### src/rtl/uart_tx_arbiter.sv
// Round-robin arbiter sharing one UartTx serializer among NUM_REQ byte producers.
// Latency: request accepted in the same cycle (IDLE, tx_ready=1); tx_enable pulses 2 cycles later.
// Backpressure: no grant until the serializer reports ready again; requesters hold valid until accepted.
module uart_tx_arbiter #(
  parameter int NUM_REQ = 4,
  parameter int IDW     = 3
) (
  input  logic                   CLK,
  input  logic                   RST,
  input  logic [NUM_REQ-1:0]     req_valid,
  input  logic [8*NUM_REQ-1:0]   req_data,
  output logic [NUM_REQ-1:0]     req_ready,
  output logic [7:0]             tx_din,
  output logic                   tx_enable,
  input  logic                   tx_ready,
  output logic                   busy,
  output logic [IDW-1:0]         grant_id,
  output logic [15:0]            sent_count
);

  typedef enum logic [1:0] {
    ST_IDLE    = 2'd0,
    ST_ISSUE   = 2'd1,
    ST_RELEASE = 2'd2,
    ST_WAIT    = 2'd3
  } state_t;

  state_t         state_q;
  logic [IDW-1:0] rr_ptr_q;
  logic [7:0]     tx_din_q;
  logic           tx_enable_q;
  logic           busy_q;
  logic [IDW-1:0] grant_id_q;
  logic [15:0]    sent_count_q;

  // Candidate at or above the pointer (hi) and lowest overall (lo, used on wrap)
  logic           hi_vld;
  logic [IDW-1:0] hi_idx;
  logic [7:0]     hi_dat;
  logic           lo_vld;
  logic [IDW-1:0] lo_idx;
  logic [7:0]     lo_dat;

  logic           sel_vld;
  logic [IDW-1:0] sel_idx;
  logic [7:0]     sel_dat;
  logic           grant;
  logic [IDW-1:0] rr_next;

  // Scan descending so the lowest qualifying index is the last (winning) assignment
  always_comb begin
    hi_vld = 1'b0;
    hi_idx = '0;
    hi_dat = '0;
    lo_vld = 1'b0;
    lo_idx = '0;
    lo_dat = '0;
    for (int i = NUM_REQ - 1; i >= 0; i--) begin
      if (req_valid[i]) begin
        lo_vld = 1'b1;
        lo_idx = IDW'(i);
        lo_dat = req_data[8*i +: 8];
        if (i >= int'(rr_ptr_q)) begin
          hi_vld = 1'b1;
          hi_idx = IDW'(i);
          hi_dat = req_data[8*i +: 8];
        end
      end
    end
  end

  // Prefer the first requester at/after rr_ptr; otherwise wrap to the lowest index
  always_comb begin
    sel_vld = hi_vld | lo_vld;
    sel_idx = hi_vld ? hi_idx : lo_idx;
    sel_dat = hi_vld ? hi_dat : lo_dat;
    grant   = (state_q == ST_IDLE) && tx_ready && sel_vld;
    rr_next = (sel_idx == IDW'(NUM_REQ - 1)) ? '0 : sel_idx + 1'b1;
  end

  // One-hot acceptance pulse, only while a grant is being made in IDLE
  always_comb begin
    req_ready = '0;
    for (int i = 0; i < NUM_REQ; i++) begin
      req_ready[i] = grant && (sel_idx == IDW'(i));
    end
  end

  // Transfer sequencer: latch byte, pulse enable, then wait for the serializer to finish
  always_ff @(posedge CLK or posedge RST) begin
    if (RST) begin
      state_q      <= ST_IDLE;
      rr_ptr_q     <= '0;
      tx_din_q     <= '0;
      tx_enable_q  <= 1'b0;
      busy_q       <= 1'b0;
      grant_id_q   <= '0;
      sent_count_q <= '0;
    end else begin
      case (state_q)
        ST_IDLE: begin
          if (grant) begin
            tx_din_q     <= sel_dat;
            grant_id_q   <= sel_idx;
            rr_ptr_q     <= rr_next;
            sent_count_q <= sent_count_q + 16'd1;
            busy_q       <= 1'b1;
            state_q      <= ST_ISSUE;
          end
        end
        ST_ISSUE: begin
          tx_enable_q <= 1'b1;
          state_q     <= ST_RELEASE;
        end
        ST_RELEASE: begin
          tx_enable_q <= 1'b0;
          state_q     <= ST_WAIT;
        end
        ST_WAIT: begin
          if (tx_ready) begin
            busy_q  <= 1'b0;
            state_q <= ST_IDLE;
          end
        end
        default: begin
          tx_enable_q <= 1'b0;
          busy_q      <= 1'b0;
          state_q     <= ST_IDLE;
        end
      endcase
    end
  end

  assign tx_din     = tx_din_q;
  assign tx_enable  = tx_enable_q;
  assign busy       = busy_q;
  assign grant_id   = grant_id_q;
  assign sent_count = sent_count_q;

endmodule

### config.mk
export PLATFORM = asap7
export DESIGN_NAME = uart_tx_arbiter
export DESIGN_NICKNAME = d
export VERILOG_FILES = /design/src/rtl/uart_tx_arbiter.sv
export SDC_FILE = /design/constraint.sdc
export NUM_CORES = 1
export LEC_CHECK = 0
export ABC_AREA = 1
export ABC_CLOCK_PERIOD_IN_PS = 260
export BUFFER_PORTS_ARGS = -buffer_cell BUFx3_ASAP7_75t_R
export CAP_MARGIN = 20
export CORE_AREA = 1 1 9.9 10.1
export CORNER = BC
export DETAILED_ROUTE_END_ITERATION = 6
export DIE_AREA = 0 0 10.9 11.1
export PLACE_DENSITY = 0.77
export SETUP_SLACK_MARGIN = 20.0
export SLEW_MARGIN = 25
export SYNTH_ARGS = -nofsm -noshare
export SYNTH_HDL_FRONTEND = slang
export SYNTH_SLANG_ARGS = --single-unit
### constraint.sdc
# times in ps, capacitances in fF
create_clock -name CLK -period 260 [get_ports CLK]
set_input_delay 13 -clock CLK [delete_from_list [all_inputs] [get_ports CLK]]
set_output_delay 13 -clock CLK [all_outputs]
set_load 1 [all_outputs]
==> flow_metrics.py, run 1 <==
metrics = {
    "drt": {
        "num_vias": 2878,
        "remaining_drc_errors": 0,
        "drt-pass1-iter-count": 2,
        "drt_iter0_markers": 72,
        "wl_um": 731,
        "vias_per_cell": 5.73,
        "wl_per_cell_um": 1.46,
        "antenna_left": 0,
    },
    "floorplan": {
        "dieArea_um2": 121,
        "core-area_um2": 78.9,
        "rows": 33,
        "die_y_um": 11.1,
        "die_w_um": 10.9,
        "ioPinCount": 72,
        "initial_core_util": 0.482,
    },
    "final_layout": {
        "final_util": 0.618,
        "nets": 474,
        "diodes": 0,
        "layout_common_cells": "BUFx3, INVx1, NAND2x1",
        "mostFrequentLayoutCell": "BUFx3",
        "drive_above_1_share": 0.369,
        "area_growth_pct": 28.3,
        "final_cells": 502,
    },
    "worst_setup_path": {
        "cpMaxStageDelayCell": "DFFASRHQNx1",
        "cp_max_fo": 14,
        "path_cells": "AND3x1 -> NAND2x2 -> BUFx3 -> NOR2x1 -> AND2x2 -> BUFx3",
        "startpoint_type": "flop",
        "cpPeakStageDelay_ps": 48,
        "critPathRequiredTime_ps": 247,
        "cp_data_arrival_time_ps": 215,
        "worst-setup-path-type": "flop to primary output",
        "worst_setup_path_end_kind": "primary output",
        "cpMostUsedCell": "BUFx3",
    },
    "grt": {
        "grt_max_degree": 33,
        "track_usage": 0.0778,
        "globalRouteOverflowTotal": 0,
        "grt_pass1_wl_um": 1250,
        "grt_pass1_vias": 2773,
    },
    "sta": {
        "finalSetupTns_ps": 0,
        "fin_skew_ps": 3.62,
        "rsz0062_at_grt": "false",
        "period_share": 0.877,
        "finalMaxSlewViolations": 0,
        "tightest_slew_ps": 197,
        "finalHoldViolCount": 0,
        "fin_ws_ps": 32.0,
        "setup_viol": 0,
        "fmax_mhz": 4390,
        "min_period_ps": 228,
        "slew_headroom": 0.384,
    },
    "logic_synthesis": {
        "synth.area.top_cells": "DFFASRHQNx1, NAND2x1, OAI21x1",
        "syn_area_um2": 38.0,
        "syn_inst": 317,
        "synth.distinct_cells": 29,
        "netlist.area_leader.share": 0.319,
        "yosysSeqAreaShare": 0.319,
        "ys_ff_latch": 32,
        "synth_top_cell_by_area": "DFFASRHQNx1",
        "syn_avg_cell_area_um2": 0.120,
        "synth_warnings": 1,
    },
    "pwr": {
        "seqPwrFrac": 0.293,
        "p_leak_nw": 27.8,
        "internal_power_w": 0.000560,
        "p_sw_frac": 0.413,
        "ir_worst_vdd_uv": 5560,
        "combinationalPowerShare": 0.577,
        "power_density_nw_per_um2": 19600,
        "power_frac_clock": 0.130,
        "finalPower_w": 0.000955,
        "p_switching_w": 0.000395,
    },
    "placed_design": {
        "dp.cells": 478,
        "place.gp.congestion": 0.515,
        "port_buffers": 70,
        "dpl_worst_slack_ps": 58.7,
        "dpl.hpwl_um": 604,
    },
    "cts": {
        "cts_tree": "done",
        "clock_latency_ps": 38,
        "h-tree-depth": 2,
        "cts.clk_slew.worst_paths_ps": 24,
        "cts_root_buffer": "BUFx2",
        "numCtsBuffers": 5,
        "cts_sinks": 32,
        "cts_buffer_depth": 2,
    },
    "run": {
        "drv_cap": 0,
    },
    "run_status": {
        "status": "completed",
    },
    "hold_path": {
        "hp-class": "input port to flop",
    },
}
[what timing repair did]
| action | CTS | global route |
|---|---|---|
| gates resized for setup | 1 | 2 |
| hold buffers | 9 | 0 |
| endpoints found under the hold margin | 10 | 0 |
| setup buffers | 3 | 4 |
| pin swaps | 2 | 3 |
| endpoints found under the setup margin | 3 | 2 |
| cloned | 0 | 0 |
[synth_stat cells (all sizes together)]
master	instances
BUF	9
NOR2	31
DFFASRHQN	32
OAI21	29
OA21	28
INV	61
AOI21	12
AND3	10
AO21	21
NAND3	2
MAJ	1
NAND2	53
AND2	12
TIEHI	1
TIELO	1
AO22	1
NOR3	1
XOR2	12
[logic make-up after synthesis]
| logic type | Yosys count | share of synthesized area |
|---|---|---|
| AND/OR/NAND/NOR | 109 | 0.272 |
| AO/OA/AOI/OAI | 91 | 0.253 |
| buffers and inverters | 70 | 0.0997 |
| flip-flops | 32 | 0.319 |
| XOR/XNOR | 12 | 0.0510 |
| other | 2 | 0.00230 |
| adder cells (fa/ha/maj) | 1 | 0.00345 |
[worst max-delay path: cells and delay by family (launching register included)]
kind / cells / cell delay (ps)
DFF: 1 / 48
and+or+nand+nor: 4 / 81
buffers and inverters: 2 / 44
[power groups by stage]
stage | combinational (W) | sequential, W | clock (W)
after detailed placement | 0.000521 | 0.000289 | 0
after global placement | 0.000516 | 0.000288 | 0
after floorplan | 0.000400 | 0.000285 | 0
after global routing | 0.000579 | 0.000283 | 0.000132
after CTS | 0.000540 | 0.000280 | 0.000128
final | 0.000551 | 0.000279 | 0.000125
[registers in the layout, indices dropped and copies added (netlist names)]
| signal | count |
|---|---|
| sent_count | 16 |
| tx_din | 8 |
| grant_id | 2 |
| rr_ptr_q | 2 |
| state_q | 2 |
| busy | 1 |
| tx_enable | 1 |
[area by class of cell]
cell class | instances | area [um2]
tie cells | 33 | 1.44
fillers | 454 | 30.1
flip-flops and latches | 32 | 12.1
clock buffers | 6 | 0.598
clock inverters | 2 | 0.160
repair buffers | 89 | 7.71
inverters | 61 | 2.80
well taps | 66 | 1.92
multi-input cells | 213 | 22.0
[path summary, 6_finish.rpt]
path | end | startpoint | cells after the start | slack, ps
worst min register to register | sent_count[3] | sent_count[3] | 1 | 44
min in group asynchronous | sent_count[2] | RST | 2 | 21
worst max-delay path | req_ready[2] | state_q[0] | 6 | 32
worst min-delay path | tx_din[3] | req_data[11] | 5 | 2
max in group asynchronous | tx_din[0] | RST | 2 | 208
worst max register to register | sent_count[12] | sent_count[0] | 6 | 62
[layer usage]
layer	wire, um	part of all wire	vias up	global-route usage
M4	62	0.085	37	0.0256
M6	0	0	0	0
M1	-	-	1185	-
M7	0	0	-	0
M2	278	0.38	1504	0.169
M3	360	0.49	152	0.159
M5	30	0.041	0	0.0247
[per-stage QoR]
step                hold slack, ps  cell area, um2
finish                        1.93            48.8
global route                 0.768            48.8
CTS                          0.633            48.4
detailed placement            35.3            46.7
global placement              35.3            46.7
floorplan                     21.1            39.4
(Power assumes the default switching activity.)
==> inputs of run 2 (changes only) <==
Settings changed: MAX_ROUTING_LAYER set to M5.
==> run 2 against run 1 <==
  * Hold slack got worse by 0.62 ps
  * First-iteration DRC count decreased by 83%
  * Design area decreased by 0.63%
  * Flip-flop and latch count unchanged
  * Sequential share of layout area increased by 0.16 points
  * Maximum frequency decreased by 1.9%
  * Register-to-register slack about the same
  * Core utilization decreased by 0.39 points
  * Largest power group unchanged
  * Highest routed layer unchanged
==> flow_metrics.py, run 2 (synthesis gave the netlist of run 1 again) <==
metrics = {
    "sta": {
        "slew_headroom": 0.377,
        "min_period_ps": 232,
        "tightest_slew_ps": 199,
        "fin_skew_ps": 3.50,
        "finalMaxSlewViolations": 0,
        "finalHoldViolCount": 0,
        "finalSetupTns_ps": 0,
        "setup_viol": 0,
        "fmax_mhz": 4300,
        "period_share": 0.894,
        "rsz0062_at_grt": "true",
    },
    "worst_setup_path": {
        "cp_data_arrival_time_ps": 219,
        "worstReg2RegEnd": "sent_count[12]",
        "worst_setup_path_end_kind": "primary output",
        "path_delay_family": "buffers and inverters",
        "startpoint_type": "flop",
        "cpMaxStageDelayCell": "DFFASRHQNx1",
        "crit_end": "req_ready[1]",
        "path_cells": "NAND2x1 -> BUFx4f -> AOI21x1 -> AOI21x1 -> INVx1 -> NAND2x1 -> INVx1 -> BUFx3",
        "crit_buf_inv": 4,
        "cpPeakStageDelay_ps": 52,
        "r2r_cells": 6,
        "r2r_setup_slack_ps": 62,
        "critPathRequiredTime_ps": 247,
        "cp_num_cells": 8,
        "worst-setup-path-type": "flop to primary output",
        "r2r-start": "sent_count[0]",
        "cp_max_fo": 17,
        "startpoint": "rr_ptr_q[1]",
    },
    "pwr": {
        "combinationalPowerShare": 0.555,
        "seqPwrFrac": 0.284,
        "p_leak_nw": 27.6,
        "finalPower_w": 0.000982,
        "power_density_nw_per_um2": 20300,
        "ir_worst_vdd_uv": 4780,
        "internal_power_w": 0.000593,
        "p_switching_w": 0.000389,
        "p_sw_frac": 0.396,
        "power_frac_clock": 0.161,
    },
    "final_layout": {
        "area_growth_pct": 27.5,
        "drive_above_1_share": 0.359,
        "layout_common_cells": "BUFx3, INVx1, NAND2x1",
        "mostFrequentLayoutCell": "BUFx3",
        "final_cells": 495,
        "largest_reg_flops": 16,
        "nets": 467,
        "diodes": 0,
        "fillers": 480,
    },
    "placed_design": {
        "port_buffers": 70,
        "dpl.hpwl_um": 600,
        "place.gp.congestion": 0.533,
        "dp.cells": 478,
    },
    "drt": {
        "wl_um": 730,
        "num_vias": 2855,
        "vias_per_cell": 5.77,
        "wl_per_cell_um": 1.47,
        "antenna_left": 0,
        "drt-pass1-iter-count": 3,
        "remaining_drc_errors": 0,
        "drt_iter0_markers": 12,
    },
    "hold_path": {
        "hp-class": "input port to flop",
    },
    "floorplan": {
        "core-area_um2": 78.9,
        "die_w_um": 10.9,
        "ioPinCount": 72,
        "die_y_um": 11.1,
        "dieArea_um2": 121,
        "rows": 33,
        "initial_core_util": 0.482,
    },
    "cts": {
        "cts_tree": "done",
        "cts_buffer_depth": 2,
        "numCtsBuffers": 5,
        "clock_latency_ps": 37,
        "cts.clk_slew.worst_paths_ps": 23,
        "cts_sinks": 32,
        "cts_root_buffer": "BUFx2",
        "h-tree-depth": 2,
    },
    "grt": {
        "grt_pass1_vias": 2765,
        "grt_pass1_wl_um": 1250,
        "globalRouteOverflowTotal": 0,
        "track_usage": 0.100,
        "grt_max_degree": 33,
    },
    "run_status": {
        "status": "completed",
    },
    "run": {
        "drv_cap": 0,
    },
}
-- run 2: changes by cell type in the layout (fill, tap and decap cells not counted), sizes merged --
cell	before	now
BUF	95	90
INV	63	61
-- run 2: stage by stage --
step	worst slack (ps)	hold WS, ps	util	instance area (um2)
after global routing	17.2	0.181	0.615	48.5
after floorplan	65.7	21.1	-	39.4
after detailed placement	58.2	35.3	0.592	46.7
after CTS	20.3	0.349	0.607	47.9
final	27.7	1.32	0.615	48.5
after global placement	62.2	35.3	0.592	46.7
-- run 2: how the worst min path moves through the flow --
stage                     start         end  slack (ps)  cells past startpoint
finish              req_data[0]   tx_din[0]           1                      4
global route        req_data[7]   tx_din[7]         0.2                      4
CTS                 req_data[7]   tx_din[7]         0.3                      4
detailed placement     tx_ready  state_q[0]          35                      3
global placement       tx_ready  state_q[0]          35                      3
floorplan              tx_ready  state_q[0]          21                      2
-- run 2: power by group through the flow --
stage	sequential, W	clock (W)	combinational, W
after CTS	0.000281	0.000160	0.000529
after detailed placement	0.000288	0	0.000521
after global placement	0.000288	0	0.000516
after floorplan	0.000285	0	0.000400
after global routing	0.000283	0.000164	0.000574
final	0.000279	0.000158	0.000545
-- run 2: final cells by class --
cell class	count	area [um2]	share of cell area
inverter	61	2.80	0.0577
tie	33	1.44	0.0298
sequential	32	12.1	0.250
clock buffer	8	1.01	0.0207
timing repair buffer	82	7.16	0.148
tap	66	1.92	0.0397
multi-input combinational	213	22.0	0.454
-- run 2: routing by layer --
| layer | vias up | routed length [um] | GRT usage |
|---|---|---|---|
| M7 | - | 0 | - |
| M6 | 0 | 0 | - |
| M5 | 0 | 33 | 0.0247 |
| M4 | 37 | 47 | 0.0161 |
| M3 | 162 | 355 | 0.159 |
| M2 | 1485 | 293 | 0.175 |
| M1 | 1171 | - | - |
-- run 2: repair_timing --
item / 4_1_cts / 5_1_grt
pin swaps: 1 / 3
setup endpoints to repair: 2 / 3
setup buffers: 1 / 5
endpoints found under the hold margin: 2 / 2
gates resized for setup: 0 / 1
hold buffers: 1 / 2
-- run 2: worst register-to-register path, stage delays in order (launching register included) --
cell and delay [ps]:
DFFASRHQNx1 56, NOR2x1 15, NAND2x1 22, NOR2x1 31, NAND3x2 26, NOR2x1 11, XOR2x2 25
==> inputs of run 3 (changes only) <==
Settings changed: ABC_AREA 1 to unset, CORE_AREA 1 1 9.9 10.1 to 1 1 9.4 9.6, DIE_AREA 0 0 10.9 11.1 to 0 0 10.4 10.6, PLACE_DENSITY 0.77 to 0.78.
==> run 3 against run 2 <==
  * Highest routed layer unchanged
  * Core utilization grew 0.42 points
  * Maximum frequency up 1.9%
  * Count of clock-buffer cells in the layout fell by 1
  * Via count down 4.9%
==> flow_metrics.py, run 3 <==
metrics = {
    "logic_synthesis": {
        "synth_fa_ha_area_frac": 0.00389,
        "netlist.area_leader.share": 0.360,
        "synth-simple-area-share": 0.179,
        "async_reset_ff_frac": 1.00,
        "synth_top_cell_by_area": "DFFASRHQNx1",
        "synth.area.top_cells": "DFFASRHQNx1, AO21x1, AO221x1",
        "syn_avg_cell_area_um2": 0.126,
        "ys_ff_latch": 32,
        "synth_comb_area_leader": "compound AO/OA/AOI/OAI gates",
        "synth.distinct_cells": 30,
        "yosys.area_share.xor_xnor": 0.0588,
        "synth_warnings": 1,
        "syn_area_um2": 33.7,
        "synth_ff_type": "DFFASRHQNx1",
        "syn_inst": 267,
        "synth_commonest_cells": "INVx1, AO21x1, DFFASRHQNx1",
        "synth_compound_area_frac": 0.301,
        "yosysMostFrequentCell": "INVx1",
        "yosysSeqAreaShare": 0.360,
    },
    "sta": {
        "finalHoldViolCount": 0,
        "slew_headroom": 0.602,
        "fin_skew_ps": 3.95,
        "finalSetupTns_ps": 0,
        "finalMaxSlewViolations": 0,
        "setup_viol": 0,
        "min_period_ps": 228,
        "tightest_slew_ps": 127,
        "period_share": 0.877,
        "rsz0062_at_grt": "false",
        "fmax_mhz": 4380,
    },
    "placed_design": {
        "place_area_um2": 42.2,
        "port_buffers": 70,
        "dpl.hpwl_um": 567,
        "dp.cells": 419,
        "place.gp.congestion": 0.550,
    },
    "grt": {
        "grt_pass1_vias": 2642,
        "grt_pass1_wl_um": 1180,
        "globalRouteOverflowTotal": 0,
        "grt_max_degree": 26,
        "track_usage": 0.105,
    },
    "floorplan": {
        "rows": 31,
        "die_y_um": 10.6,
        "core-area_um2": 70.1,
        "initial_core_util": 0.481,
        "die_w_um": 10.4,
        "ioPinCount": 72,
        "dieArea_um2": 110,
    },
    "worst_setup_path": {
        "worst-setup-path-type": "flop to primary output",
        "cpMaxStageDelayCell": "DFFASRHQNx1",
        "startpoint_type": "flop",
        "path_cells": "AND2x2 -> AO21x1 -> AO221x1 -> NOR2x1 -> AND2x2 -> BUFx3",
        "worst_setup_path_end_kind": "primary output",
        "cpMostUsedCell": "AND2x2",
        "cp_max_fo": 8,
        "cp_data_arrival_time_ps": 215,
        "critPathRequiredTime_ps": 247,
        "path_delay_family": "flip-flops",
        "r2r_setup_slack_ps": 42,
        "cpPeakStageDelay_ps": 63,
        "crit_buf_inv": 1,
    },
    "pwr": {
        "seqPwrFrac": 0.337,
        "p_sw_frac": 0.353,
        "ir_worst_vdd_uv": 4330,
        "power_density_nw_per_um2": 20500,
        "p_switching_w": 0.000313,
        "power_frac_clock": 0.139,
        "internal_power_w": 0.000574,
        "p_leak_nw": 24.0,
        "combinationalPowerShare": 0.524,
    },
    "hold_path": {
        "hp-class": "input port to async pin",
    },
    "cts": {
        "cts_sinks": 32,
        "h-tree-depth": 2,
        "cts_buffer_depth": 2,
        "cts_tree": "done",
        "numCtsBuffers": 5,
        "post_cts_resized": 0,
        "cts_root_buffer": "BUFx2",
        "clock_latency_ps": 38,
        "cts.clk_slew.worst_paths_ps": 23,
    },
    "drt": {
        "antenna_left": 0,
        "wl_per_cell_um": 1.64,
        "wl_um": 708,
        "vias_per_cell": 6.29,
        "num_vias": 2716,
        "drt-pass1-iter-count": 4,
        "remaining_drc_errors": 0,
        "drt_iter0_markers": 92,
    },
    "final_layout": {
        "largest_reg_flops": 16,
        "mostFrequentLayoutCell": "BUFx3",
        "stdcell_area_um2": 43.3,
        "nets": 408,
        "diodes": 0,
        "drive_above_1_share": 0.422,
        "area_growth_pct": 28.6,
        "layout_common_cells": "BUFx3, INVx1, AO21x1",
        "final_cells": 432,
        "fillers": 407,
        "regArea_um2": 12.1,
        "multi_input_area_um2": 18.3,
    },
    "run": {
        "drv_cap": 0,
    },
    "run_status": {
        "status": "completed",
    },
}
## run 3: kinds of logic (layout without fill, tap and decap cells)
| logic type | count (synthesis) | count (layout) |
|---|---|---|
| compound gates | 94 | 94 |
| other cells | 2 | 33 |
| xor+xnor | 12 | 12 |
| flops | 32 | 32 |
| simple gates | 65 | 65 |
| buf+inv | 61 | 133 |
| fa+ha+maj | 1 | 1 |
## run 3: what timing repair did
action / CTS / global route
pin swaps: 0 / 1
setup buffers: 2 / 2
cloned: 0 / 0
hold buffers: 1 / 0
endpoints found under the hold margin: 2 / 0
endpoints found under the setup margin: 2 / 1
## run 3: worst paths after layout
| kind | from | endpoint | cells after the start |
|---|---|---|---|
| min in group CLK | tx_ready | busy | 4 |
| max in group asynchronous | RST | rr_ptr_q[1] | 3 |
| min reg2reg | sent_count[15] | sent_count[15] | 2 |
| max | rr_ptr_q[1] | req_ready[3] | 6 |
| max reg2reg | rr_ptr_q[1] | tx_din[7] | 6 |
| min | RST | tx_din[6] | 2 |
## run 3: area by class of cell
type | count | share of cell area
Tie cell | 33 | 0.0333
Timing Repair Buffer | 79 | 0.159
Clock inverter | 1 | 0.00168
Clock buffer | 7 | 0.0155
Sequential cell | 32 | 0.280
Tap cell | 62 | 0.0417
Multi-Input combinational cell | 172 | 0.422
Inverter | 46 | 0.0468
## run 3: stage by stage
step | worst slack [ps] | utilization | hold slack, ps | total power [W]
final | 31.9 | 0.619 | 2.27 | 0.000888
after global routing | 23.0 | 0.619 | 1.41 | 0.000923
after CTS | 22.9 | 0.616 | 2.44 | 0.000888
after detailed placement | 48.0 | 0.602 | 34.7 | 0.000759
after global placement | 51.1 | 0.602 | 34.6 | 0.000755
after floorplan | 72.0 | - | 19.6 | 0.000631
## run 3: worst reg2reg max path, stage by stage (launching register included)
cell and delay [ps]:
DFFASRHQNx1 63, BUFx3 30, AO21x1 20, AO221x1 25, NAND2x1 23, AO221x1 23
OA211x2 20
## run 3: power by group through the flow
stage               sequential [W]  combinational [W]  clock, W
detailed placement        0.000314           0.000446         0
global route              0.000302           0.000489  0.000131
floorplan                 0.000295           0.000336         0
CTS                       0.000299           0.000464  0.000125
finish                    0.000299           0.000466  0.000123
global placement          0.000312           0.000443         0
## run 3: routing by layer
| metal | part of all wire | wire length [um] | vias to the layer above | global-route usage |
|---|---|---|---|---|
| M2 | 0.39 | 274 | 1406 | 0.187 |
| M4 | 0.086 | 61 | 53 | 0.0174 |
| M7 | 0 | 0 | - | - |
| M1 | - | - | 1082 | - |
| M6 | 0 | 0 | 0 | - |
| M3 | 0.45 | 316 | 175 | 0.151 |
| M5 | 0.079 | 56 | 0 | 0.0427 |
